--- src/rtl/accel_weight_load_seq.sv ---
// accel_weight_load_seq
// Fetches an R x S filter from memory one word at a time and writes each
// word into the PE array weight registers in row-major order.
// Optional build macro ACCEL_WLOAD_STALL_CNT_EN adds the wload_stall_cycles
// output, which counts memory back-pressure cycles during a load.

module accel_weight_load_seq #(
    parameter int DATA_WIDTH = 32,
    parameter int ADDR_WIDTH = 32,
    parameter int PE_ROWS    = 5,
    parameter int PE_COLS    = 5
) (
    input  logic                  CLK,
    input  logic                  RESETN,
    input  logic                  start,
    input  logic [3:0]            param_R,
    input  logic [3:0]            param_S,
    input  logic [ADDR_WIDTH-1:0] weight_base_addr,
    output logic                  rd_req_valid,
    input  logic                  rd_req_ready,
    output logic [ADDR_WIDTH-1:0] rd_req_addr,
    input  logic                  rd_rsp_valid,
    input  logic [DATA_WIDTH-1:0] rd_rsp_data,
    output logic                  wt_wr_en,
    output logic [2:0]            weight_row_wr_ctrl,
    output logic [2:0]            wt_col,
    output logic [DATA_WIDTH-1:0] wt_data,
    output logic                  busy,
    output logic                  done,
    output logic                  err
`ifdef ACCEL_WLOAD_STALL_CNT_EN
    ,
    output logic [15:0]           wload_stall_cycles
`endif
);

    localparam logic [2:0] ST_IDLE  = 3'd0;
    localparam logic [2:0] ST_REQ   = 3'd1;
    localparam logic [2:0] ST_WAIT  = 3'd2;
    localparam logic [2:0] ST_WRITE = 3'd3;
    localparam logic [2:0] ST_DONE  = 3'd4;

    localparam logic [3:0]            MAX_R     = 4'(PE_ROWS);
    localparam logic [3:0]            MAX_S     = 4'(PE_COLS);
    localparam logic [ADDR_WIDTH-1:0] ADDR_STEP = ADDR_WIDTH'(DATA_WIDTH / 8);

    logic [2:0]            state_d, state_q;
    logic [3:0]            r_d, r_q;
    logic [3:0]            s_d, s_q;
    logic [2:0]            row_d, row_q;
    logic [2:0]            col_d, col_q;
    logic [ADDR_WIDTH-1:0] addr_d, addr_q;
    logic                  rd_req_valid_d, rd_req_valid_q;
    logic [ADDR_WIDTH-1:0] rd_req_addr_d, rd_req_addr_q;
    logic                  wt_wr_en_d, wt_wr_en_q;
    logic [2:0]            wt_row_d, wt_row_q;
    logic [2:0]            wt_col_d, wt_col_q;
    logic [DATA_WIDTH-1:0] wt_data_d, wt_data_q;
    logic                  busy_d, busy_q;
    logic                  done_d, done_q;
    logic                  err_d, err_q;
    logic                  params_bad_s;
    logic                  last_col_s;
    logic                  last_row_s;

    // Parameter legality and position decode for the current word.
    always_comb begin
        params_bad_s = (param_R == 4'd0) || (param_R > MAX_R) ||
                       (param_S == 4'd0) || (param_S > MAX_S);
        last_col_s   = ({1'b0, col_q} == (s_q - 4'd1));
        last_row_s   = ({1'b0, row_q} == (r_q - 4'd1));
    end

    // Next-state, counter and registered-output computation.
    always_comb begin
        state_d     = state_q;
        r_d         = r_q;
        s_d         = s_q;
        row_d       = row_q;
        col_d       = col_q;
        addr_d      = addr_q;
        err_d       = err_q;
        wt_wr_en_d  = 1'b0;
        wt_row_d    = 3'd0;
        wt_col_d    = 3'd0;
        wt_data_d   = '0;

        case (state_q)
            ST_IDLE: begin
                if (start) begin
                    r_d    = param_R;
                    s_d    = param_S;
                    row_d  = 3'd0;
                    col_d  = 3'd0;
                    addr_d = weight_base_addr;
                    if (params_bad_s) begin
                        err_d   = 1'b1;
                        state_d = ST_DONE;
                    end else begin
                        err_d   = 1'b0;
                        state_d = ST_REQ;
                    end
                end else begin
                    state_d = ST_IDLE;
                end
            end
            ST_REQ: begin
                if (rd_req_ready) begin
                    state_d = ST_WAIT;
                end else begin
                    state_d = ST_REQ;
                end
            end
            ST_WAIT: begin
                // The response word goes straight into the write register,
                // so the WRITE cycle presents it without extra storage.
                if (rd_rsp_valid) begin
                    state_d    = ST_WRITE;
                    wt_wr_en_d = 1'b1;
                    wt_row_d   = row_q;
                    wt_col_d   = col_q;
                    wt_data_d  = rd_rsp_data;
                end else begin
                    state_d = ST_WAIT;
                end
            end
            ST_WRITE: begin
                if (last_row_s && last_col_s) begin
                    state_d = ST_DONE;
                end else begin
                    if (last_col_s) begin
                        col_d = 3'd0;
                        row_d = row_q + 3'd1;
                    end else begin
                        col_d = col_q + 3'd1;
                        row_d = row_q;
                    end
                    addr_d  = addr_q + ADDR_STEP;
                    state_d = ST_REQ;
                end
            end
            ST_DONE: begin
                state_d = ST_IDLE;
            end
            default: begin
                state_d = ST_IDLE;
            end
        endcase

        // Handshake and status outputs are decoded from the next state so
        // they leave a flop aligned with the state they describe.
        rd_req_valid_d = (state_d == ST_REQ);
        rd_req_addr_d  = (state_d == ST_REQ) ? addr_d : '0;
        busy_d         = (state_d != ST_IDLE);
        done_d         = (state_d == ST_DONE);
    end

    // State, counters and registered outputs.
    always_ff @(posedge CLK or negedge RESETN) begin
        if (!RESETN) begin
            state_q        <= ST_IDLE;
            r_q            <= 4'd0;
            s_q            <= 4'd0;
            row_q          <= 3'd0;
            col_q          <= 3'd0;
            addr_q         <= '0;
            rd_req_valid_q <= 1'b0;
            rd_req_addr_q  <= '0;
            wt_wr_en_q     <= 1'b0;
            wt_row_q       <= 3'd0;
            wt_col_q       <= 3'd0;
            wt_data_q      <= '0;
            busy_q         <= 1'b0;
            done_q         <= 1'b0;
            err_q          <= 1'b0;
        end else begin
            state_q        <= state_d;
            r_q            <= r_d;
            s_q            <= s_d;
            row_q          <= row_d;
            col_q          <= col_d;
            addr_q         <= addr_d;
            rd_req_valid_q <= rd_req_valid_d;
            rd_req_addr_q  <= rd_req_addr_d;
            wt_wr_en_q     <= wt_wr_en_d;
            wt_row_q       <= wt_row_d;
            wt_col_q       <= wt_col_d;
            wt_data_q      <= wt_data_d;
            busy_q         <= busy_d;
            done_q         <= done_d;
            err_q          <= err_d;
        end
    end

    assign rd_req_valid       = rd_req_valid_q;
    assign rd_req_addr        = rd_req_addr_q;
    assign wt_wr_en           = wt_wr_en_q;
    assign weight_row_wr_ctrl = wt_row_q;
    assign wt_col             = wt_col_q;
    assign wt_data            = wt_data_q;
    assign busy               = busy_q;
    assign done               = done_q;
    assign err                = err_q;

`ifdef ACCEL_WLOAD_STALL_CNT_EN
    logic [15:0] stall_d, stall_q;

    function automatic logic [15:0] sat_inc16(input logic [15:0] v);
        if (v == 16'hFFFF) begin
            sat_inc16 = v;
        end else begin
            sat_inc16 = v + 16'd1;
        end
    endfunction

    // Back-pressure counter: request not accepted or response not yet back.
    always_comb begin
        stall_d = stall_q;
        if ((state_q == ST_IDLE) && start) begin
            stall_d = 16'd0;
        end else if (((state_q == ST_REQ) && !rd_req_ready) ||
                     ((state_q == ST_WAIT) && !rd_rsp_valid)) begin
            stall_d = sat_inc16(stall_q);
        end else begin
            stall_d = stall_q;
        end
    end

    // Stall counter register.
    always_ff @(posedge CLK or negedge RESETN) begin
        if (!RESETN) begin
            stall_q <= 16'd0;
        end else begin
            stall_q <= stall_d;
        end
    end

    assign wload_stall_cycles = stall_q;
`endif

endmodule

--- config.mk ---
export PLATFORM = asap7
export DESIGN_NAME = accel_weight_load_seq
export DESIGN_NICKNAME = d
export VERILOG_FILES = /design/src/rtl/accel_weight_load_seq.sv
export SDC_FILE = /design/constraint.sdc
export NUM_CORES = 1
export LEC_CHECK = 0
export BUFFER_PORTS_ARGS = -buffer_cell BUFx2_ASAP7_75t_R
export CORE_ASPECT_RATIO = 0.6
export CORE_MARGIN = 1
export CORE_UTILIZATION = 55
export CORNER = BC
export CTS_CLUSTER_SIZE = 12
export DETAILED_ROUTE_END_ITERATION = 8
export PLACE_DENSITY = 0.93
export SETUP_SLACK_MARGIN = 30.0
export SLEW_MARGIN = 40
export SYNTH_ARGS = -nofsm -noshare
export SYNTH_HDL_FRONTEND = slang
export SYNTH_SLANG_ARGS = --single-unit
--- constraint.sdc ---
# times in ps, capacitances in fF
create_clock -name CLK -period 360 [get_ports CLK]
set_clock_uncertainty 15 [all_clocks]
set_input_delay 0 -clock CLK [delete_from_list [all_inputs] [get_ports CLK]]
set_output_delay 0 -clock CLK [all_outputs]
set_load 5 [all_outputs]
After elaboration in Yosys (flattened, before gate mapping)
Index checks and enable logic that the tools add are counted.

cells by class
  add/sub/neg operators = 5
  magnitude comparators = 2
  equal/unequal tests = 10
  multiplexer cells = 26
  reductions and logical operators = 12

operator list
  cell                   count
  $mux 32                5
  $pmux 32 s2            1
  $mux 3                 12
  $add 32x3->32 const B  1
  $pmux 3 s2             2
  $pmux 3 s4             1
  $eq 3x4->1             2
  $gt 4x3->1 const B     2
  $logic_not 4->1        2
  $sub 4x1->4 const B    2
  $add 3x1->3 const B    2
  $eq 3x1->1 const B     2
  $eq 3x2->1 const B     2
  $ne 2x2->1 const B     3
  $mux 1                 4
  $reduce_and 4->1       1
  $eq 3x3->1 const B     1
  $logic_not 3->1        1
  $logic_or 1x1->1       3
  $reduce_and 3->1       1
  $reduce_bool 3->1      1
  $mux 2                 1
  $reduce_and 2->1       1
  $reduce_bool 2->1      1
  $logic_and 1x1->1      1

storage, ports and cells
  register bits after elaboration = 124
  bits of input ports = 77
  output and inout port bits = 75
  word-level logic and storage cells = 70

Longest topological paths before layout
Gate-level depths: netlist of the first run.

  depth in word-level cells = 9
  mapped depth = 10
  mapped depth without buffers = 8

Worst setup path before layout of the first run
OpenSTA, ideal clock, no wires.

  kind = register to register
  start point = reg addr_q[4]
  end point = reg rd_req_addr_q[18] (netlist: rd_req_addr[18])
  arrival time = 267.0 ps
  required time = 330.2 ps
  slack = 63.2 ps
  stages on the path, launching flop included = 11
  path buffers = 3
  period minus slack after synthesis = 296.8 ps
  path through = DFFASRHQNx1 > BUFx6f > OR5x1 > OR3x2 > OR2x2 > BUFx6f > OR3x1 > AOI21x1 > BUFx6f > OA21x2 > OA211x2

on the way
  longest elaborated chain between the ends = 4

RTL lines
  item                         RTL line  RTL
  from (decl)                  52        logic [ADDR_WIDTH-1:0] addr_d, addr_q;
  from (signal assigned)       182       addr_q <= addr_d;
  $add 32x3->32                138       addr_d = addr_q + ADDR_STEP;
  $mux 32                      128       if (last_row_s && last_col_s) begin
  $pmux 32 s2                  88        case (state_q)
  $mux 32                      153       rd_req_addr_d = (state_d == ST_REQ) ? addr_d : '0;
  named net rd_req_addr_d[18]  54        logic [ADDR_WIDTH-1:0] rd_req_addr_d, rd_req_addr_q;
  to (signal assigned)         184       rd_req_addr_q <= rd_req_addr_d;
  to (decl)                    54

The timed path passes the listed nets, and every way through them passes these cells.
A chain may end at the register's enable or synchronous reset.

Final worst setup path of the first run
  start point = reg col_q[1]
  end point = reg rd_req_addr_q[21] (netlist: rd_req_addr[21])

on the way
  longest elaborated chain between the ends = 6
  elaborated cells between the ends (all ways) = 8
  classes of those cells = eq/ne: 2; mux: 5; reduce/logical: 1

RTL lines
  item                         RTL line  RTL
  from (decl)                  51        logic [2:0] col_d, col_q;
  from (signal assigned)       181       col_q <= col_d;
  $eq 3x4->1 (*)               70        last_col_s = ({1'b0, col_q} == (s_q - 4'd1));
  $logic_and 1x1->1 (*)        128
  $mux 3                       128
  $pmux 3 s4                   88
  $eq 3x1->1                   153
  $mux 32 (*)                  153
  named net rd_req_addr_d[21]  54

The timed path passes the listed nets; every way through them passes the cells marked *.

==> flow_summary.yaml, run 1 <==
detailed_routing:
  drt-m2-wl_um: 891
  drt_first_pass_iters: 4
  via_per_inst: 7.228
  wl_per_cell_um: 2.483
  highest_layer: "M7"
  drt_iter0_markers: 314
  m4_length_um: 714
  drc: 0
  routed_wl_mm: 3.523
  num_vias: 10256
  wl_m3_mm: 1.700
  drtAntennaViolNets: 0
placed_design:
  hpwlAfterDp_mm: 1.534
  io_buffers: 151
  gp_congestion: 0.5656
  place_area_sq_um: 109.9
  dp_cells: 976
logic_synthesis:
  ys_warn_count: 1
  syn-cell-area_sq_um: 92.51
  synth_comb_area_leader: "compound AO/OA/AOI/OAI gates"
  seq_area_frac_synth_pct: 50.40
  synth.distinct_cells: 36
  netlist.area_leader.share_pct: 50.40
  ys_ff_latch: 123
  postSynthAreaPerCell_sq_um: 0.1430
  synth-xor-area-share_pct: 0.8668
  ys.flop_type: "DFFASRHQNx1"
  async_flop_share_pct: 100.0
  yosys-top-cells-area: "DFFASRHQNx1 (50%), INVx1 (5.7%), AO21x1 (5.2%)"
  synth_common_cells: "DFFASRHQNx1 (123), INVx1 (120), AO21x1 (55), AND2x2 (54), AND3x1 (33)"
  synth_most_common_cell: "DFFASRHQNx1"
  synth_top_area_cell: "DFFASRHQNx1"
  synth_fa_ha_area_share_pct: 0
  synthCells: 647
  synth_compound_area_share_pct: 21.23
  yosys.area_share.simple_pct: 19.01
timing:
  finalCritPeriodShare_pct: 92.35
  tightest_slew_ps: 136.6
  slew_headroom_pct: 57.31
  rsz0062_at_grt: "no"
  tns_ps: 0
  max_freq_ghz: 3.008
  final-hold-violation-count: 1
  drv_slew: 0
  setup_violations: 0
  period_needed_ps: 332.5
  whs_ps: -0.8784
floorplanning:
  core_area_sq_um: 162.2
  initial_core_util_pct: 57.04
  die_w_um: 18.74
  ios: 152
  dieHeight_um: 12.05
  rows: 36
  die_area_sq_um: 225.8
pwr:
  powerDensity_nw_per_um2: 17490
  power.leakage_uw: 0.07596
  ir_drop_mv: 10.57
setup_path:
  path_max_fanout: 18
  crit_chain: "XNOR2x2, AND3x1, AO21x1, OA21x2, AO21x1, AND2x2, INVx1, BUFx3, AND3x1, BUFx2"
  arrival_ps: 365
  cp_slowest_cell: "DFFASRHQNx1"
  cp.required_ps: 393
  path_buf_inv: 3
  crit_family: "compound AO/OA/AOI/OAI gates"
  end_kind: "flop"
  critical_path.startpoint_type: "flop"
  max_stage_delay_ps: 59
  criticalPathCategory: "reg -> reg"
cells_and_area:
  antenna_cells: 0
  fillCellCount: 451
  stdcell_count: 1419
  drive_above_1_share_pct: 56.27
  nets: 1411
  areaGrowthSynthToFinish_pct: 57.05
  final_area_sq_um: 145.3
clock_network:
  htreeDepth: 4
  root_buffer: "BUFx4"
  cts_tree: "built"
  path_clk_slew_ps: 13
  cts.sinks: 123
  clockBufferDepth: 2
  clkLatencyLatePin_ps: 66
  cts_buffers: 17
outcome:
  violations: "hold timing"
  status: "finished, violations left"
job:
  maxCapViolCount: 0
global_route:
  grt_max_degree: 58
  track_usage_pct: 14.11
  grt_pass1_wl_mm: 4.033
  grt_pass1_vias: 7906
  grt-ovfl-total: 0
worst_hold_path:
  hp-class: "in -> reg"
-- layer usage --
metal  track usage, %  vias to the layer above
M7                  0                        -
M4              5.579                      284
M1                  -                     3413
M5              4.583                       22
M3              27.92                     1494
M6                  0                        8
M2              31.49                     5035
-- cells in the final DEF, fill, tap and decap left out, types with 28 or more instances in the layout --
cell type    count
BUFx2          555
DFFASRHQNx1    123
TIEHIx1        123
INVx1          120
AO21x1          55
AND2x2          54
AND3x1          33
OR3x1           30
OA21x2          29
OA211x2         28
-- final cells by class --
cell class / count / area, sq um / area share (%)
clock buffer: 21 / 4.184 / 2.880
clock inverter: 11 / 0.9914 / 0.6824
inverter: 120 / 5.249 / 3.613
multi-input combinational: 371 / 38.02 / 26.17
sequential: 123 / 46.63 / 32.09
tap: 72 / 2.100 / 1.445
tie: 123 / 5.380 / 3.703
timing repair buffer: 578 / 42.73 / 29.41
-- worst min-delay path, cell delays in order --
cell and delay, ps:
BUFx2 11, BUFx2 12, BUFx2 12, BUFx2 13, AO221x1 17, OA211x2 23
-- registers in the layout, indices dropped and copies added (netlist names) --
signal              count
addr_q                 32
busy                    1
col_q                   3
done                    1
err                     1
r_q                     4
rd_req_addr            32
rd_req_valid            1
row_q                   3
s_q                     4
state_q                 2
weight_row_wr_ctrl      3
wt_col                  3
wt_data                32
wt_wr_en                1
-- stage by stage --
stage               hold slack, ps  total power (uW)  setup WS [ps]  util [%]
CTS                         -48.02              2300          36.93     80.11
finish                     -0.8784              2541          27.54     89.58
floorplan                   -31.90              1434          63.25         -
global placement           -0.8404              1575          45.51     67.77
global route                -1.455              2568          26.45     89.58
detailed placement         -0.6674              1587          41.62     67.77
-- timing repair --
item,in CTS,in global routing
hold buffers,202,204
endpoints found under the hold margin,193,151
setup buffers,0,5
setup endpoints to repair,0,3
-- power breakdown --
group          total [uW]  internal, uW  switching (uW)  leakage (uW)
registers             712           569             144        0.0130
logic                1230           605             628        0.0582
clock network         595           344             250       0.00472
-- kinds of logic after synthesis --
kind of cell,Yosys count
simple gates,195
compound gates,171
buf+inv,152
flops,123
xor+xnor,5
other cells,1
-- final timing paths --
path / start / to / slack [ps] / cells after the start
max: col_q[1] / rd_req_addr[21] / 28 / 10
min: weight_base_addr[28] / rd_req_addr[28] / -0.9 / 6
max reg2reg: col_q[1] / rd_req_addr[21] / 28 / 10
min reg2reg: err / err / 36 / 2
max in group asynchronous: RESETN / addr_q[9] / 249 / 9
min in group asynchronous: RESETN / wt_data[27] / 8 / 8
(Power assumes the default switching activity.)
==> run 2: changes to the inputs <==
CORE_UTILIZATION = 30   (was 55)
PLACE_DENSITY = 0.63   (was 0.93)
==> flow_summary.yaml, run 2 (same netlist as run 1, synthesis figures left out) <==
outcome:
  status: "finished clean"
detailed_routing:
  drt_first_pass_iters: 4
  drc: 0
  via_per_inst: 6.064
  drt_iter0_markers: 215
  routed_wl_mm: 2.605
  wl_per_cell_um: 1.805
  drtAntennaViolNets: 0
  num_vias: 8751
timing:
  period_needed_ps: 322.5
  tns_ps: 0
  final-hold-violation-count: 0
  setup_violations: 0
  tightest_slew_ps: 148.5
  slew_headroom_pct: 53.60
  finalCritPeriodShare_pct: 89.60
  max_freq_ghz: 3.100
  drv_slew: 0
  rsz0062_at_grt: "no"
setup_path:
  arrival_ps: 352
  crit_family: "compound AO/OA/AOI/OAI gates"
  cp.required_ps: 390
  criticalPathCategory: "reg -> reg"
  critical_path.startpoint_type: "flop"
  reg2reg_from: "col_q[1]"
  path_buf_inv: 3
  reg2reg_to: "rd_req_addr[2]"
  cp_slowest_cell: "DFFASRHQNx1"
  end_kind: "flop"
  path_max_fanout: 24
  max_stage_delay_ps: 48
  r2r_cells: 10
  r2r_slack_ps: 37
  crit_chain: "XNOR2x2, AND3x1, AO21x1, OA21x2, AO21x1, AND2x2, INVx1, BUFx3, OA21x2, BUFx2"
floorplanning:
  core_area_sq_um: 305.5
  initial_core_util_pct: 30.29
  die_w_um: 24.67
  ios: 152
  die_area_sq_um: 384.9
  rows: 50
  dieHeight_um: 15.60
global_route:
  grt_pass1_vias: 7332
  grt_pass1_wl_mm: 3.825
  track_usage_pct: 7.936
  grt_max_degree: 66
  grt-ovfl-total: 0
placed_design:
  hpwlAfterDp_mm: 1.730
  io_buffers: 151
  gp_congestion: 0.5532
clock_network:
  cts.sinks: 123
  path_clk_slew_ps: 12
  clockBufferDepth: 2
  cts_tree: "built"
  root_buffer: "BUFx8"
  clkLatencyLatePin_ps: 60
  postCtsResizedCells: 0
  htreeDepth: 4
  cts_buffers: 17
pwr:
  ir_drop_mv: 5.334
  powerDensity_nw_per_um2: 17820
  power.leakage_uw: 0.07834
  p_total_uw: 2640
cells_and_area:
  areaGrowthSynthToFinish_pct: 60.14
  nets: 1407
  drive_above_1_share_pct: 56.14
  mostFrequentLayoutCells: "BUFx2 (548), DFFASRHQNx1 (123), TIEHIx1 (123)"
  final_common_cell: "BUFx2"
  antenna_cells: 0
worst_hold_path:
  hp-class: "in -> reg"
  hold_path_depth: 6
  hp-start: "weight_base_addr[23]"
  worst_hold_path.endpoint: "rd_req_addr[23]"
job:
  maxCapViolCount: 0
## run 2: area by class of cell
cell class | instances | area [sq um]
clock buffers | 24 | 6.503
clock inverters | 8 | 0.6707
fillers | 1656 | 157.3
inverters | 120 | 5.249
multi-input cells | 371 | 38.02
flip-flops and latches | 123 | 46.63
well taps | 100 | 2.916
tie cells | 123 | 5.380
repair buffers | 574 | 42.78
## run 2: what timing repair did
item	4_1_cts	5_1_grt
endpoints found under the hold margin	178	107
hold buffers	212	185
setup buffers	0	8
setup endpoints to repair	0	14
## run 2: metrics by stage
stage	setup WS [ps]	std cells	hold WS, ps	instance area (sq um)	utilization (%)
CTS	32.85	1248	-43.85	133.3	43.64
floorplan	63.25	769	-31.90	97.85	-
finish	37.45	1443	0.06996	148.1	48.50
detailed placement	39.61	1004	-0.7331	110.7	36.23
global placement	42.04	1004	-0.8214	110.7	36.23
global route	30.97	1443	0.5698	148.1	48.50
## run 2: worst reg2reg max path, stage by stage, from the launching register on
cell	delay, ps
DFFASRHQNx1	48
XNOR2x2	30
AND3x1	13
AO21x1	19
OA21x2	28
AO21x1	30
AND2x2	29
INVx1	21
BUFx3	29
OA21x2	33
BUFx2	12
## run 2: worst max-delay path by stage
stage / slack (ps) / cells after the start / end / startpoint
4_1_cts: 33 / 10 / rd_req_addr[2] / col_q[1]
5_1_grt: 31 / 10 / rd_req_addr[2] / col_q[1]
3_5_place_dp: 40 / 9 / rd_req_addr[16] / col_q[1]
6_report: 37 / 10 / rd_req_addr[2] / col_q[1]
3_3_place_gp: 42 / 8 / rd_req_addr[22] / addr_q[2]
2_1_floorplan: 63 / 10 / rd_req_addr[18] / addr_q[4]
## run 2: routing by layer
layer	vias to the layer above	routed length (um)	global-route usage, %
M7	-	0	0
M6	0	0	0
M5	2	106	2.118
M4	130	273	3.434
M3	538	1146	13.54
M2	4676	1079	20.16
M1	3405	-	-
## run 2: where the power goes
part | switching [uW] | internal, uW
registers | 125 | 570
clock network | 263 | 523
logic | 553 | 606
==> run 3: changes to the inputs <==
ABC_AREA = 1   (was default)
PLACE_DENSITY = 0.51   (was 0.63)
==> flow_summary.yaml, run 3 <==
outcome:
  status: "finished, violations left"
  violations: "hold timing"
global_route:
  track_usage_pct: 7.600
  grt_pass1_vias: 7952
  grt_max_degree: 70
  grt-ovfl-total: 0
  grt_pass1_wl_mm: 4.037
timing:
  slew_headroom_pct: 66.02
  rsz0062_at_grt: "no"
  tns_ps: 0
  tightest_slew_ps: 108.7
  period_needed_ps: 301.9
  final-hold-violation-count: 4
  drv_slew: 0
  max_freq_ghz: 3.312
  setup_violations: 0
  finalCritPeriodShare_pct: 83.87
  whs_ps: -1.850
pwr:
  power_switching_uw: 1182
  powerDensity_nw_per_um2: 17590
  ir_drop_mv: 6.108
  intPower_uw: 1687
  p_clk_share_pct: 27.2
  p_total_uw: 2869
  power.leakage_uw: 0.08498
  combPwrFrac_pct: 46.5
  swShare_pct: 41.20
  seq_power_share_pct: 26.3
setup_path:
  criticalPathCategory: "reg -> reg"
  crit_chain: "INVx1, NOR2x1, NAND2x1, NAND2x1, NAND3x2, NOR2x2, NOR2x2, NOR2x2, BUFx6f, AOI21x1, BUFx2"
  cp_slowest_cell: "DFFASRHQNx1"
  cp.required_ps: 390
  reg2reg_from: "row_q[0]"
  critical_path.startpoint_type: "flop"
  end_kind: "flop"
  arrival_ps: 332
  max_stage_delay_ps: 56
  r2r_slack_ps: 58
  cp-startpoint: "row_q[0]"
  endpoint: "rd_req_addr[28]"
  path_max_fanout: 20
  cpMostUsedCell: "NOR2x2"
  reg2reg_to: "rd_req_addr[28]"
  r2r_cells: 11
cells_and_area:
  antenna_cells: 0
  final_common_cell: "BUFx2"
  fillCellCount: 1857
  drive_above_1_share_pct: 48.18
  areaGrowthSynthToFinish_pct: 54.91
  final_area_sq_um: 163.1
  mostFrequentLayoutCells: "BUFx2 (596), INVx1 (141), DFFASRHQNx1 (123), TIEHIx1 (123), NAND2x1 (114)"
  nets: 1577
placed_design:
  place_area_sq_um: 122.8
  io_buffers: 151
  gp_congestion: 0.5537
  hpwlAfterDp_mm: 1.885
clock_network:
  htreeDepth: 4
  path_clk_slew_ps: 10
  clockBufferDepth: 2
  clkLatencyLatePin_ps: 61
  root_buffer: "BUFx8"
  cts_buffers: 17
  cts.sinks: 123
  cts_tree: "built"
logic_synthesis:
  ys.flop_type: "DFFASRHQNx1"
  async_flop_share_pct: 100.0
  syn-cell-area_sq_um: 105.3
  synth_top_area_cell: "DFFASRHQNx1"
  netlist.area_leader.share_pct: 44.29
  synthCells: 780
  ys_ff_latch: 123
  seq_area_frac_synth_pct: 44.29
  postSynthAreaPerCell_sq_um: 0.1350
  synth.distinct_cells: 30
  yosys-top-cells-area: "DFFASRHQNx1 (44%), NAND2x1 (9.5%), NOR2x1 (9.3%)"
  synth_common_cells: "INVx1 (141), DFFASRHQNx1 (123), NAND2x1 (114), NOR2x1 (112), AND2x2 (47)"
  synth_most_common_cell: "INVx1"
  ys_warn_count: 1
detailed_routing:
  drtAntennaViolNets: 0
  drt_first_pass_iters: 4
  wl_per_cell_um: 1.760
  routed_wl_mm: 2.850
  drt_iter0_markers: 98
  drc: 0
  via_per_inst: 5.687
  num_vias: 9207
floorplanning:
  dieHeight_um: 16.51
  die_area_sq_um: 432.3
  rows: 53
  initial_core_util_pct: 30.48
  die_w_um: 26.18
  core_area_sq_um: 345.4
  ios: 152
worst_hold_path:
  hp-class: "in -> reg"
job:
  maxCapViolCount: 0
## run 3: cell types whose count changed in the layout (fill, tap and decap cells not counted), sizes merged, moves of 23 or more
cell   before  now
NOR2       15  115
NAND2      20  117
BUF       598  634
AOI21      11   43
OR3        31    2
OA211      28    1
OAI21      15   41
INV       128  153
OA21       29    6
## run 3: what timing repair did
| action | CTS | global route |
|---|---|---|
| endpoints found under the hold margin | 182 | 191 |
| resized for setup | 0 | 0 |
| hold buffers | 237 | 209 |
| setup buffers | 0 | 0 |
## run 3: cells by family (layout without fill, tap and decap cells)
family	after synthesis	count (layout)	synth area share, %
other	1	123	0.04155
buffers and inverters	176	787	9.002
DFF	123	123	44.29
xor gates and xnor gates	23	23	3.531
and+or+nand+nor	312	312	27.63
AOI/OAI and AO/OA	145	145	15.51
## run 3: how the worst min path moves through the flow
stage / endpoint / from / cells past startpoint / slack, ps
6_report: addr_q[2] / weight_base_addr[2] / 8 / -2
5_1_grt: rd_req_addr[1] / weight_base_addr[1] / 8 / 0.02
4_1_cts: r_q[0] / param_R[0] / 3 / -52
3_5_place_dp: wt_data[1] / rd_rsp_data[1] / 2 / -2
3_3_place_gp: wt_data[1] / rd_rsp_data[1] / 2 / -2
2_1_floorplan: addr_q[0] / RESETN / 0 / -32
## run 3: cell type report
type / instances / area, sq um / area share (%)
tap: 106 / 3.091 / 1.895
timing repair buffer: 613 / 45.52 / 27.91
clock inverter: 11 / 0.9914 / 0.6079
tie: 123 / 5.380 / 3.299
inverter: 142 / 6.226 / 3.817
sequential: 123 / 46.63 / 28.59
clock buffer: 21 / 6.124 / 3.755
multi-input combinational: 480 / 49.13 / 30.13
## run 3: per-stage QoR
stage	setup WS (ps)	utilization, %	instances
6_report	58.07	47.22	1619
5_1_grt	44.92	47.22	1619
4_1_cts	63.78	42.62	1408
3_5_place_dp	74.15	35.56	1139
3_3_place_gp	75.20	35.56	1139
2_1_floorplan	109.0	-	902
## run 3: power by group through the flow
stage,Clock (uW),Combinational [uW],Sequential (uW)
4_1_cts,791,1200,753
3_5_place_dp,0,1040,759
5_1_grt,809,1400,765
6_report,781,1330,754
2_1_floorplan,0,944,702
3_3_place_gp,0,1040,759
## run 3: per-layer routing
| metal | GRT usage [%] | share of wire, % | wire (um) |
|---|---|---|---|
| M7 | 0 | 0 | 0 |
| M6 | 0 | 0 | 0 |
| M5 | 2.192 | 4.3 | 123 |
| M4 | 2.747 | 6.8 | 193 |
| M3 | 13.56 | 46 | 1301 |
| M2 | 18.97 | 43 | 1230 |
## run 3: critical path: cells and delay by family (launching register included)
kind                   cells  cell delay (ps)
AO/OA/AOI/OAI              1               16
AND/OR/NAND/NOR            7              113
flip-flops                 1               56
buffers and inverters      3               64
